<file path="src/rtl/delivery_sequencer.sv">
// Bowling-end delivery producer for the cricket scorer: LFSR-driven outcomes offered over valid/ready,
// with per-innings ball/over/wicket tracking and innings 1 -> break -> innings 2 -> done sequencing.
module delivery_sequencer #(
  parameter int unsigned MAX_BALLS   = 120,
  parameter int unsigned MAX_WICKETS = 10,
  parameter int unsigned GAP_CYCLES  = 4,
  parameter logic [15:0] DEF_SEED    = 16'hACE1
) (
  input  logic        clk,
  input  logic        rst,
  input  logic        play,
  input  logic        seed_ld,
  input  logic [15:0] seed,
  input  logic        game_over,
  input  logic        del_ready,
  output logic        del_valid,
  output logic [2:0]  del_runs,
  output logic        del_wicket,
  output logic        del_extra,
  output logic        team,
  output logic [6:0]  legal_balls,
  output logic [4:0]  over_count,
  output logic [2:0]  ball_in_over,
  output logic [3:0]  wickets,
  output logic        innings_over,
  output logic        match_done
);

  localparam int unsigned GW = $clog2(GAP_CYCLES + 1);

  localparam logic [2:0] S_IDLE  = 3'd0;
  localparam logic [2:0] S_BOWL  = 3'd1;
  localparam logic [2:0] S_GAP   = 3'd2;
  localparam logic [2:0] S_END   = 3'd3;
  localparam logic [2:0] S_BREAK = 3'd4;
  localparam logic [2:0] S_DONE  = 3'd5;

  logic [2:0]    state, state_n;
  logic [15:0]   lfsr;
  logic [GW-1:0] gap_cnt;
  logic          xfer, inn_end;
  logic [6:0]    legal_n;
  logic [3:0]    wickets_n;
  logic [2:0]    dec_runs;
  logic          dec_wicket, dec_extra;

  // Outcome table applied to the low LFSR nibble when a delivery is offered.
  always_comb begin
    dec_runs   = 3'd0;
    dec_wicket = 1'b0;
    dec_extra  = 1'b0;
    case (lfsr[3:0])
      4'd4, 4'd5, 4'd6, 4'd7: dec_runs = 3'd1;
      4'd8:                   dec_runs = 3'd2;
      4'd9:                   dec_runs = 3'd3;
      4'd10, 4'd11:           dec_runs = 3'd4;
      4'd12:                  dec_runs = 3'd6;
      4'd13:                  dec_wicket = 1'b1;
      4'd14, 4'd15: begin
        dec_runs  = 3'd1;
        dec_extra = 1'b1;
      end
      default: ;
    endcase
  end

  // Next-state logic; innings end is judged on the counters as they will be after this transfer.
  always_comb begin
    xfer      = (state == S_BOWL) && del_valid && del_ready;
    legal_n   = legal_balls + 7'(xfer && !del_extra);
    wickets_n = wickets + 4'(xfer && del_wicket);
    inn_end   = (legal_n == 7'(MAX_BALLS)) || (wickets_n == 4'(MAX_WICKETS));
    state_n   = state;
    case (state)
      S_IDLE:  if (play) state_n = S_BOWL;
      S_BOWL:  if (xfer) state_n = inn_end ? S_END : S_GAP;
      S_GAP:   if (gap_cnt == '0 && play) state_n = S_BOWL;
      S_END:   state_n = team ? S_DONE : S_BREAK;
      S_BREAK: if (play) state_n = S_BOWL;
      S_DONE:  state_n = S_DONE;
      default: state_n = S_IDLE;
    endcase
    if (game_over && state != S_IDLE) state_n = S_DONE;
  end

  always_ff @(posedge clk) begin
    if (!rst) state <= S_IDLE;
    else      state <= state_n;
  end

  always_ff @(posedge clk) begin
    if (!rst) begin
      lfsr         <= DEF_SEED;
      gap_cnt      <= '0;
      del_valid    <= 1'b0;
      del_runs     <= 3'd0;
      del_wicket   <= 1'b0;
      del_extra    <= 1'b0;
      team         <= 1'b0;
      legal_balls  <= 7'd0;
      over_count   <= 5'd0;
      ball_in_over <= 3'd0;
      wickets      <= 4'd0;
      innings_over <= 1'b0;
      match_done   <= 1'b0;
    end else begin
      del_valid    <= (state_n == S_BOWL);
      innings_over <= (state_n == S_END);
      match_done   <= (state_n == S_DONE);

      if (state != S_BOWL && state_n == S_BOWL) begin
        del_runs   <= dec_runs;
        del_wicket <= dec_wicket;
        del_extra  <= dec_extra;
      end

      if (state == S_BREAK && state_n == S_BOWL) begin
        team         <= 1'b1;
        legal_balls  <= 7'd0;
        over_count   <= 5'd0;
        ball_in_over <= 3'd0;
        wickets      <= 4'd0;
      end

      if (xfer) begin
        lfsr        <= {lfsr[14:0], lfsr[15] ^ lfsr[13] ^ lfsr[12] ^ lfsr[10]};
        legal_balls <= legal_n;
        wickets     <= wickets_n;
        if (!del_extra) begin
          if (ball_in_over == 3'd5) begin
            ball_in_over <= 3'd0;
            over_count   <= over_count + 5'd1;
          end else begin
            ball_in_over <= ball_in_over + 3'd1;
          end
        end
      end

      if ((state == S_IDLE || state == S_DONE) && seed_ld)
        lfsr <= (seed == 16'd0) ? DEF_SEED : seed;

      // Idle spacing between deliveries: loaded on GAP entry, counts down to zero.
      if (state != S_GAP && state_n == S_GAP) gap_cnt <= GW'(GAP_CYCLES - 1);
      else if (state == S_GAP && gap_cnt != '0) gap_cnt <= gap_cnt - GW'(1);
    end
  end

endmodule

</file>
<file path="config.mk">
export PLATFORM = asap7
export DESIGN_NAME = delivery_sequencer
export DESIGN_NICKNAME = d
export VERILOG_FILES = /design/src/rtl/delivery_sequencer.sv
export SDC_FILE = /design/constraint.sdc
export NUM_CORES = 1
export LEC_CHECK = 0
export ABC_AREA = 1
export BUFFER_PORTS_ARGS = -buffer_cell BUFx2_ASAP7_75t_R
export CORE_AREA = 1.5 1.5 15.1 15.3
export CORNER = BC
export CTS_CLUSTER_DIAMETER = 15
export CTS_CLUSTER_SIZE = 24
export DETAILED_ROUTE_END_ITERATION = 6
export DIE_AREA = 0 0 16.6 16.8
export GPL_ROUTABILITY_DRIVEN = 0
export GPL_TIMING_DRIVEN = 0
export PLACE_DENSITY = 0.46
export SETUP_SLACK_MARGIN = 20.0
export SLEW_MARGIN = 20
export SYNTH_ARGS = -nofsm -noshare
export SYNTH_HDL_FRONTEND = slang
export SYNTH_SLANG_ARGS = --single-unit
</file>
<file path="constraint.sdc">
# times in ps, capacitances in fF
create_clock -name clk -period 305 [get_ports clk]
set_input_delay 45.75 -clock clk [delete_from_list [all_inputs] [get_ports clk]]
set_output_delay 45.75 -clock clk [all_outputs]
set_load 2 [all_outputs]
</file>
; Word-level counts from Yosys, hierarchy flattened
; Cells that the tools add are included.
[totals]
ff_bits = 50
latchBits = 0
ram_bits = 0
romBits = 0
output_inout_bits = 28
word_cells = 104
mem_count = 0
[op_classes]
add_sub_neg = 5
multipliers = 0
n_div = 0
magnitude_cmp = 0
eq_ne = 26
shifts = 0
mux = 27
n_bitwise = 4
n_reduce_logical = 27
[ops]
columns = op, n
row1 = $mux W16, 3
row2 = $eq A4 B4 Y1 const B, 9
row3 = $pmux W3 S5, 2
row4 = $mux W3, 8
row5 = $mux W5, 4
row6 = $eq A4 B3 Y1 const B, 4
row7 = $logic_not A16 Y1, 1
row8 = $mux W7, 2
row9 = $eq A3 B2 Y1 const B, 4
row10 = $eq A3 B3 Y1 const B, 4
row11 = $logic_and A1 B1 Y1, 11
row12 = $mux W4, 2
row13 = $reduce_or A2 Y1, 4
row14 = $add A7 B1 Y7, 1
row15 = $eq A7 B7 Y1 const B, 1
row16 = $eq A3 B1 Y1 const B, 2
row17 = $logic_not A3 Y1, 2
row18 = $reduce_bool A2 Y1, 3
row19 = $reduce_bool A3 Y1, 2
row20 = $reduce_or A6 Y1, 1
row21 = $add A5 B1 Y5 const B, 1
row22 = $add A4 B1 Y4, 1
row23 = $mux W1, 4
row24 = $mux W2, 2
row25 = other kinds (8), 11

; Logic depth before layout (Yosys ltp)
; Gate-level depths: netlist (run 1).
[logic_depth]
depth_word = 17
mapped_depth = 15
depth_no_buf = 14

; Least setup slack after synthesis (run 1)
; OpenSTA, ideal clock, no wires.
[synth_path]
path_kind = register to register
from = register state[1]
to = register over_count[0]
setup_time_ps = 15.1
arrival_ps = 278.5
required_ps = 289.9
slack_ps = 11.4
path_stages_with_launch = 12
n_path_buf = 1
synth_period_minus_slack_ps = 293.6
cell_sequence = DFFHQNx1 > NAND3x2 > NOR3x1 > NAND3x2 > NOR3x1 > XOR2x2 > OAI21x1 > AOI21x1 > NOR3x1 > BUFx6f > AOI21x1 > OA21x2
[synth_between]
elab_chain_cells = 17
elab_cells_between_ends = 30
classes_between = add/sub (2) / eq/ne (8) / mux (10) / reduce/logical (10)
[synth_rtl]
columns = item, line
row1 = start: declaration, 38  ; logic [2:0] state, state_n;
row2 = start signal: assignment, 88  ; else state <= state_n;
row3 = $eq A3 B1 Y1, "69, 74"
row4 = $logic_and A1 B1 Y1 (2 in series), 69  ; xfer = (state == S_BOWL) && del_valid && del_ready;
row5 = $logic_and A1 B1 Y1 (on tied branches), "70, 71"
row6 = $add A7 B1 Y7 / $add A4 B1 Y4 (equally long branches), "70, 71"
row7 = $eq A7 B7 Y1 / $eq A4 B4 Y1 (equally long branches), 72  ; inn_end = (legal_n == 7'(MAX_BALLS)) || (wickets_n == 4'(MAX_WICKETS));
row8 = $logic_or A1 B1 Y1, 72
row9 = $mux W1, 76  ; S_BOWL: if (xfer) state_n = inn_end ? S_END : S_GAP;
row10 = $mux W3, 76
row11 = $pmux W3 S5, 74  ; case (state)
row12 = $mux W3, 83  ; if (game_over && state != S_IDLE) state_n = S_DONE;
row13 = $eq A3 B1 Y1, 117  ; if (state == S_BREAK && state_n == S_BOWL) begin
row14 = $logic_and A1 B1 Y1, 117
row15 = $mux W5, 117
row16 = $mux W5, 130  ; if (ball_in_over == 3'd5) begin
row17 = $mux W5, 129  ; if (!del_extra) begin
row18 = $mux W5 *, 125  ; if (xfer) begin
row19 = end signal: assignment, 132  ; over_count <= over_count + 5'd1;
row20 = end: declaration, 22  ; output logic [4:0] over_count,
; Mark *: on every way between the ends. The rest lies on a longest branch, timed or not.
; A chain may end at the register's enable or synchronous reset.

; Final worst setup path (run 1)
[layout_path]
from = register state[0]
to = register over_count[4]
; The elaborated chain is that of the path after synthesis.

==> results of run 1 <==
[cell type report]
cell class | count | area share, %
multi-input combinational | 222 | 46.5
sequential | 50 | 28.3
timing repair buffer | 70 | 10.6
tap | 100 | 5.65
inverter | 60 | 5.23
buffer | 11 | 1.84
clock buffer | 8 | 1.81
[path summary, 6_finish.rpt]
path	endpoint	slack (ps)	cells past startpoint
max	over_count[4]	23	13
min	lfsr[9]	20	2
max reg2reg	over_count[4]	23	13
min reg2reg	lfsr[5]	35	1
[power by group]
part           leakage [nW]  internal, mW  switching [mW]
Sequential             8.09         0.274          0.0152
Clock                 0.739        0.0737          0.0830
Combinational          23.4        0.0903          0.0995
Total                  32.2         0.438           0.198
[cells in the final DEF (no fill, tap or decap), types with 3 or more instances in the layout]
cell type	Yosys	final
BUFx2	9	59
INVx1	57	56
DFFHQNx1	50	47
AOI21x1	30	30
AO21x1	27	27
NAND2x1	29	27
NOR2x1	24	24
BUFx3	1	20
OAI21x1	16	16
AND3x1	14	14
OA21x2	14	14
OA211x2	13	13
OR4x1	10	10
XOR2x2	7	7
AND2x2	7	7
NAND2x2	3	5
NAND3x1	5	5
BUFx4	0	5
INVx2	2	3
OR2x2	3	3
BUFx6f	1	3
OR3x1	3	3
DFFHQNx2	0	3
[sequential cells by signal, summed over array words and instances, names as in the netlist]
| register | flops |
|---|---|
| over_count | 5 |
| wickets | 4 |
| del_runs | 3 |
| del_extra | 1 |
| match_done | 1 |
| state | 3 |
| team | 1 |
| del_wicket | 1 |
| lfsr | 16 |
| innings_over | 1 |
| gap_cnt | 3 |
| ball_in_over | 3 |
| legal_balls | 7 |
| del_valid | 1 |
[per-stage QoR]
| step | cell area (um^2) | setup WS, ps |
|---|---|---|
| 5_1_grt | 51.6 | 12.0 |
| 4_1_cts | 50.9 | 15.8 |
| 2_1_floorplan | 42.0 | 18.5 |
| 6_report | 51.6 | 22.8 |
| 3_5_place_dp | 48.5 | -16.3 |
| 3_3_place_gp | 48.5 | -15.8 |
[repair_timing]
action,in CTS,in global routing
pin swaps,16,15
hold buffers,0,0
gates cloned,0,0
gates resized for setup,5,2
endpoints found under the setup margin,25,24
setup buffers,14,7
[per-layer routing]
metal	vias up	GRT usage (%)	wire, um
M1	1283	-	-
M2	1637	9.80	412
M3	125	7.81	436
M4	30	1.81	65
M5	0	1.19	30
M6	0	0	0
M7	-	0	0
[worst max-delay path, cell delays in order, from the launching register on]
cell	delay [ps]
DFFHQNx2	52
INVx3	11
NAND3x2	13
BUFx3	18
OR5x1	35
AND2x2	22
AOI21x1	11
OAI21x1	12
AOI21x1	14
NOR3x1	17
BUFx6f	19
AOI21x1	21
NAND2x1	11
AOI21x1	8
[logic make-up (layout without fill, tap and decap cells)]
family	count (synthesis)	after routing
AO/OA/AOI/OAI	104	104
XOR/XNOR	10	10
AND/OR/NAND/NOR	108	108
buffers and inverters	71	149
flip-flops	50	50
==> flow_summary.json, run 1 <==
{
  "status": "completed",
  "insertion_delay_ps": 45,
  "synth.distinct_cells": 32,
  "num_antenna_cells": 0,
  "seqCellArea_um2": 14.6,
  "drt-pass1-iter-count": 4,
  "start_util_pct": 22.9,
  "syn_inst": 343,
  "end_kind": "register",
  "finalNonFillerCells": 521,
  "start_kind": "register",
  "grt_pass1_wl_um": 1500,
  "drtIter0Drc": 56,
  "worst_hold_slack_ps": 19.7,
  "routed_wl_um": 945,
  "cp_max_fo": 6,
  "synth.largest_area_cell": "DFFHQNx1",
  "crit_arrival_ps": 316,
  "clock.fmax_ghz": 3.54,
  "grt_use_total_pct": 4.22,
  "synth_comb_area_leader": "compound AO/OA/AOI/OAI gates",
  "crit_type": "register to register",
  "num_rows": 50,
  "yosysWarnings": 1,
  "netlist.area_leader.share_pct": 34.8,
  "grt-ovfl-total": 0,
  "hold_violations": 0,
  "synth-simple-area-share_pct": 26.1,
  "fp.dieH_um": 16.8,
  "synth_xor_area_share_pct": 3.90,
  "relSlewSlack_pct": 75.1,
  "seq_area_frac_synth_pct": 34.8,
  "io_buffer_count": 49,
  "setup_viol": 0,
  "cts_max_level": 2,
  "maxCapViolCount": 0,
  "synthAdderAreaFrac_pct": 0,
  "cts_tree": "built",
  "power_mw": 0.636,
  "startpoint": "state[0]",
  "final.setup.tns_ps": 0,
  "syn_area_um2": 41.9,
  "ys.flop_type": "DFFHQNx1",
  "fillerInstances": 872,
  "routedWlPerCell_um": 1.81,
  "yosysMostFrequentCell": "INVx1",
  "power_density_mw_per_mm2": 12300,
  "clkSinkCount": 50,
  "peakVddDrop_uv": 2930,
  "syn_nets": 365,
  "core_area_um2": 183,
  "io_pins": 50,
  "fin_util_pct": 28.2,
  "area_delta_synth_final_pct": 23.1,
  "worst_slew_pin_slew_ps": 79.8,
  "vias": 3075,
  "hp-start": "seed[9]",
  "rsz0062_at_grt": "true",
  "period_minus_slack_ps": 282,
  "leakage_nw": 32.2,
  "synth_compound_area_share_pct": 26.7,
  "clock_path_buffers": 2,
  "synthArstFlopShare_pct": 0,
  "grt_max_degree": 15,
  "ant_nets": 0,
  "r2r_start": "state[0]",
  "via_per_inst": 5.90,
  "skew_ps": 2.61,
  "synth.avg_cell_area_um2": 0.122,
  "cts_buffers": 5,
  "dieArea_um2": 279,
  "synth_area_leaders": "DFFHQNx1 35%, AOI21x1 8.4%, NAND2x1 6.1%",
  "ys_ff_latch": 50,
  "fin_crit_sh_pct": 92.5,
  "drive_gt1_share_pct": 35.9,
  "hold_path.class": "input port to register",
  "grt_pass1_vias": 2901,
  "path_clk_slew_ps": 21,
  "final_nets": 442,
  "multi_input_area_um2": 24.0,
  "dp.cells": 492,
  "slew_viol_final": 0,
  "required_ps": 339,
  "root_buffer": "BUFx4",
  "fp.dieW_um": 16.6,
  "drc_errors": 0,
  "synth_commonest_cells": "57 x INVx1, 50 x DFFHQNx1, 30 x AOI21x1, 29 x NAND2x1, 27 x AO21x1",
  "hpwl_um": 735
}
(Power assumes the default switching activity.)
==> run 2: changes to the inputs <==
Settings changed: CORE_AREA 1.5 1.5 15.1 15.3 to 1.5 1.5 12.7 18.4, DIE_AREA 0 0 16.6 16.8 to 0 0 14.2 19.9.
==> run 2 against run 1 <==
  * Non-clock buffer count fell by 3
  * Sequential power barely moved
  * Count of clock-buffer cells in the layout fell by 1
  * First-iteration DRC count fell by 23%
  * Combinational power barely moved
  * Global-route usage barely moved
  * Critical path depth rose by 1
  * Die area rose by 1.3%
  * Critical path type unchanged
  * Critical endpoint unchanged
  * Largest power group unchanged
  * Highest routed layer unchanged
==> flow_summary.json, run 2 (synthesized netlist as in run 1, its figures left out) <==
{
  "status": "completed",
  "peakVddDrop_uv": 3510,
  "fin_util_pct": 28.0,
  "vias": 2992,
  "regMostFlops": "lfsr",
  "io_buffer_count": 49,
  "grt_pass1_vias": 3020,
  "period_minus_slack_ps": 281,
  "hold_violations": 0,
  "leakage_nw": 32.3,
  "rrSetupSlack_ps": 24,
  "dp.cells": 516,
  "cts_tree": "built",
  "relSlewSlack_pct": 75.4,
  "core_area_um2": 187,
  "start_kind": "register",
  "fp.dieW_um": 14.2,
  "num_antenna_cells": 0,
  "finalNonFillerCells": 542,
  "grt-ovfl-total": 0,
  "r2r_start": "state[0]",
  "hp-start": "seed[9]",
  "io_pins": 50,
  "routed_wl_um": 945,
  "via_per_inst": 5.52,
  "crit_arrival_ps": 315,
  "hold_path.class": "input port to register",
  "worst_slew_pin_slew_ps": 78.7,
  "fp.dieH_um": 19.9,
  "layout_common_cells": "58 x BUFx2, 56 x INVx1, 47 x DFFHQNx1",
  "placed_cell_area_um2": 49.2,
  "setup_viol": 0,
  "drc_errors": 0,
  "end_kind": "register",
  "area_delta_synth_final_pct": 25.1,
  "maxCapViolCount": 0,
  "power_density_mw_per_mm2": 13200,
  "path_clk_slew_ps": 23,
  "clock_path_buffers": 2,
  "startpoint": "state[0]",
  "final_nets": 439,
  "power_mw": 0.694,
  "hpwl_um": 750,
  "slew_viol_final": 0,
  "fin_crit_sh_pct": 92.0,
  "root_buffer": "BUFx4",
  "reg2regPathDepth": 14,
  "drt-pass1-iter-count": 4,
  "rsz0062_at_grt": "true",
  "ant_nets": 0,
  "start_util_pct": 22.4,
  "crit_type": "register to register",
  "drtIter0Drc": 43,
  "top_regs": "lfsr (16), legal_balls (7), over_count (5)",
  "place_ws_ps": -15.5,
  "cp_max_fo": 7,
  "grt_use_total_pct": 4.23,
  "routedWlPerCell_um": 1.74,
  "grt_pass1_wl_um": 1490,
  "cts_max_level": 2,
  "dieArea_um2": 283,
  "num_rows": 62,
  "drive_gt1_share_pct": 34.9,
  "clkSinkCount": 50,
  "crit_end": "over_count[4]",
  "insertion_delay_ps": 45,
  "finalInstanceArea_um2": 52.4,
  "skew_ps": 3.11,
  "fin_ws_ps": 24.3,
  "final_common_cell": "BUFx2",
  "required_ps": 339,
  "cts_buffers": 5,
  "largest_reg_flops": 16,
  "timing.rr.end": "over_count[4]",
  "grt_max_degree": 17,
  "clock.fmax_ghz": 3.56
}
-- run 2: cell type report --
class                      count  area (um^2)
timing repair buffer          67         5.21
sequential                    50         14.6
multi-input combinational    222         23.9
buffer                        11        0.948
clock buffer                   7         1.39
fill                         914          135
clock inverter                 1       0.0729
tap                          124         3.62
inverter                      60         2.70
-- run 2: per-layer routing --
metal	wire [um]	up-vias	track usage [%]
M1	-	1278	-
M2	364	1579	8.59
M3	499	110	9.34
M4	55	25	1.25
M5	26	0	1.15
M6	0	0	0
M7	0	-	0
-- run 2: how the worst min path moves through the flow --
stage / cells after the start / end / slack (ps)
floorplan: 1 / lfsr[5] / 33
global placement: 1 / lfsr[5] / 35
detailed placement: 1 / lfsr[5] / 34
CTS: 2 / lfsr[9] / 18
global route: 2 / lfsr[9] / 18
finish: 2 / lfsr[9] / 20
-- run 2: power by group --
group	internal, mW	switching (mW)	total, mW
clock network	0.128	0.0900	0.218
logic	0.0892	0.0982	0.187
registers	0.274	0.0143	0.289
-- run 2: through the flow --
stage / hold slack (ps) / setup TNS (ps)
global route: 17.9 / 0
detailed placement: 34.4 / -212
CTS: 18.5 / 0
global placement: 34.6 / -226
finish: 20.1 / 0
floorplan: 33.3 / 0
-- run 2: timing repair --
| item | CTS | global route |
|---|---|---|
| endpoints found under the setup margin | 25 | 24 |
| cloned | 0 | 0 |
| setup buffers | 17 | 1 |
| endpoints found under the hold margin | 0 | 0 |
| pin swaps | 7 | 13 |
| hold buffers | 0 | 0 |
| gates resized for setup | 4 | 3 |
-- run 2: worst max-delay path: stages (launching register included) --
cell and delay [ps]:
DFFHQNx2 48, INVx3 9, NAND3x2 21, NOR2x2 22
NAND3x1 17, XOR2x1 21, NOR2x1 12, NAND3x1 11
OAI21x1 11, AOI21x1 14, NOR3x1 17, BUFx6f 20
AOI21x1 21, NAND2x1 11, AOI21x1 9
==> run 3: changes to the inputs <==
Settings changed: CTS_BUF_LIST set to BUFx8_ASAP7_75t_R.
Clock period 305 ps to 340 ps, I/O delays scaled along.
==> run 3 against run 2 <==
  * Total power is 17% lower
  * Clock power fell by 28%
  * Combinational power fell by 17%
  * Non-clock buffer count fell by 13
  * Clock skew is 0.64 ps lower
  * Die area is the same
  * Design area down 3.0%
  * Critical path depth grew 1
  * Via count is 1.8% higher
==> flow_summary.json, run 3 (synthesized netlist as in run 1, its figures left out) <==
{
  "crit_arrival_ps": 328,
  "status": "completed",
  "fp.dieW_um": 14.2,
  "largest_reg_flops": 16,
  "slowest_stage": "DFFHQNx2",
  "regMostFlops": "lfsr",
  "power_mw": 0.573,
  "grt_max_degree": 17,
  "routed_wl_um": 946,
  "fp.dieH_um": 19.9,
  "via_per_inst": 5.76,
  "cts_buffers": 5,
  "clock_path_buffers": 2,
  "cp_max_fo": 10,
  "clkSinkCount": 50,
  "required_ps": 367,
  "crit_path_frequent_cell": "AOI21x1",
  "hpwl_um": 751,
  "insertion_delay_ps": 39,
  "skew_ps": 2.47,
  "maxCapViolCount": 0,
  "setup_viol": 0,
  "io_pins": 50,
  "power_density_mw_per_mm2": 11300,
  "holdPathStages": 2,
  "routedWlPerCell_um": 1.79,
  "grt-ovfl-total": 0,
  "cts_tree": "built",
  "ant_nets": 0,
  "finalNonFillerCells": 529,
  "layout_common_cells": "58 x BUFx2, 57 x INVx1, 48 x DFFHQNx1",
  "num_rows": 62,
  "period_minus_slack_ps": 301,
  "cpPeakStageDelay_ps": 50,
  "crit_type": "register to register",
  "fin_crit_sh_pct": 88.5,
  "vias": 3047,
  "worst_slew_pin_slew_ps": 82.4,
  "final_common_cell": "BUFx2",
  "hold_path.class": "input port to register",
  "grt_pass1_wl_um": 1520,
  "grt_use_total_pct": 4.26,
  "crit_family": "simple AND/OR/NAND/NOR gates",
  "hold_violations": 0,
  "drtIter0Drc": 47,
  "top_regs": "lfsr (16), legal_balls (7), over_count (5)",
  "start_kind": "register",
  "worst_hold_slack_ps": 32.7,
  "fin_util_pct": 27.2,
  "drc_errors": 0,
  "end_kind": "register",
  "relSlewSlack_pct": 74.3,
  "final_nets": 426,
  "dp.cells": 516,
  "root_buffer": "BUFx8",
  "area_delta_synth_final_pct": 21.3,
  "path_clk_slew_ps": 15,
  "crit_buf_inv": 2,
  "clock.fmax_ghz": 3.32,
  "leakage_nw": 30.3,
  "drive_gt1_share_pct": 32.3,
  "peakVddDrop_uv": 3470,
  "cp_cell_sequence": "INVx3, NAND3x2, NOR2x2, NAND2x2, NOR2x1, OAI21x1, NOR2x1, NAND3x1, OAI21x1, AOI21x1, NOR3x1, AOI21x1, BUFx4f, NAND2x1, AOI21x1",
  "dieArea_um2": 283,
  "rsz0062_at_grt": "false",
  "cts_max_level": 2,
  "final.setup.tns_ps": 0,
  "cp.depth": 15,
  "core_area_um2": 187,
  "io_buffer_count": 49,
  "reg2regPathDepth": 15,
  "num_antenna_cells": 0,
  "fillerInstances": 895,
  "start_util_pct": 22.4,
  "drt-pass1-iter-count": 2,
  "slew_viol_final": 0,
  "grt_pass1_vias": 2981
}
-- run 3: cell type report --
type                       instances  area (um^2)  share of cell area, %
tap                              124         3.62                   7.11
multi-input combinational        222         23.9                   47.0
inverter                          60         2.68                   5.28
clock inverter                     3        0.248                  0.488
buffer                            11        0.919                   1.81
timing repair buffer              54         4.01                   7.89
clock buffer                       5        0.875                   1.72
sequential                        50         14.6                   28.7
-- run 3: final timing paths --
kind              slack (ps)     start             end
setup / recovery          39  state[0]  legal_balls[3]
hold / removal            33   seed[9]         lfsr[9]
setup reg to reg          39  state[0]  legal_balls[3]
hold reg to reg           35   lfsr[5]         lfsr[5]
-- run 3: per-stage QoR --
stage / area [um^2] / setup WS [ps]
2_1_floorplan: 41.9 / 46.4
3_3_place_gp: 49.1 / 12.9
3_5_place_dp: 49.1 / 12.8
4_1_cts: 50.6 / 24.9
5_1_grt: 50.8 / 24.3
6_report: 50.8 / 39.2
-- run 3: what timing repair did --
item,CTS,global route
pin swaps,1,4
setup buffers,3,2
hold buffers,0,0
endpoints found under the setup margin,15,17
resized for setup,1,3
-- run 3: report_power, final --
part / switching, mW / total [mW] / leakage [nW] / internal, mW
clock network: 0.0834 / 0.156 / 0.940 / 0.0722
logic: 0.0850 / 0.156 / 21.3 / 0.0709
registers: 0.0139 / 0.261 / 8.05 / 0.247
total: 0.182 / 0.573 / 30.3 / 0.390
-- run 3: metal layers --
| layer | vias to the layer above | routed length (um) | GRT usage [%] | part of all wire, % |
|---|---|---|---|---|
| M1 | 1250 | - | - | - |
| M2 | 1665 | 373 | 8.88 | 39 |
| M3 | 108 | 498 | 9.15 | 53 |
| M4 | 24 | 51 | 1.40 | 5.4 |
| M5 | 0 | 22 | 1.14 | 2.3 |
| M6 | 0 | 0 | 0 | 0 |
| M7 | - | 0 | 0 | 0 |
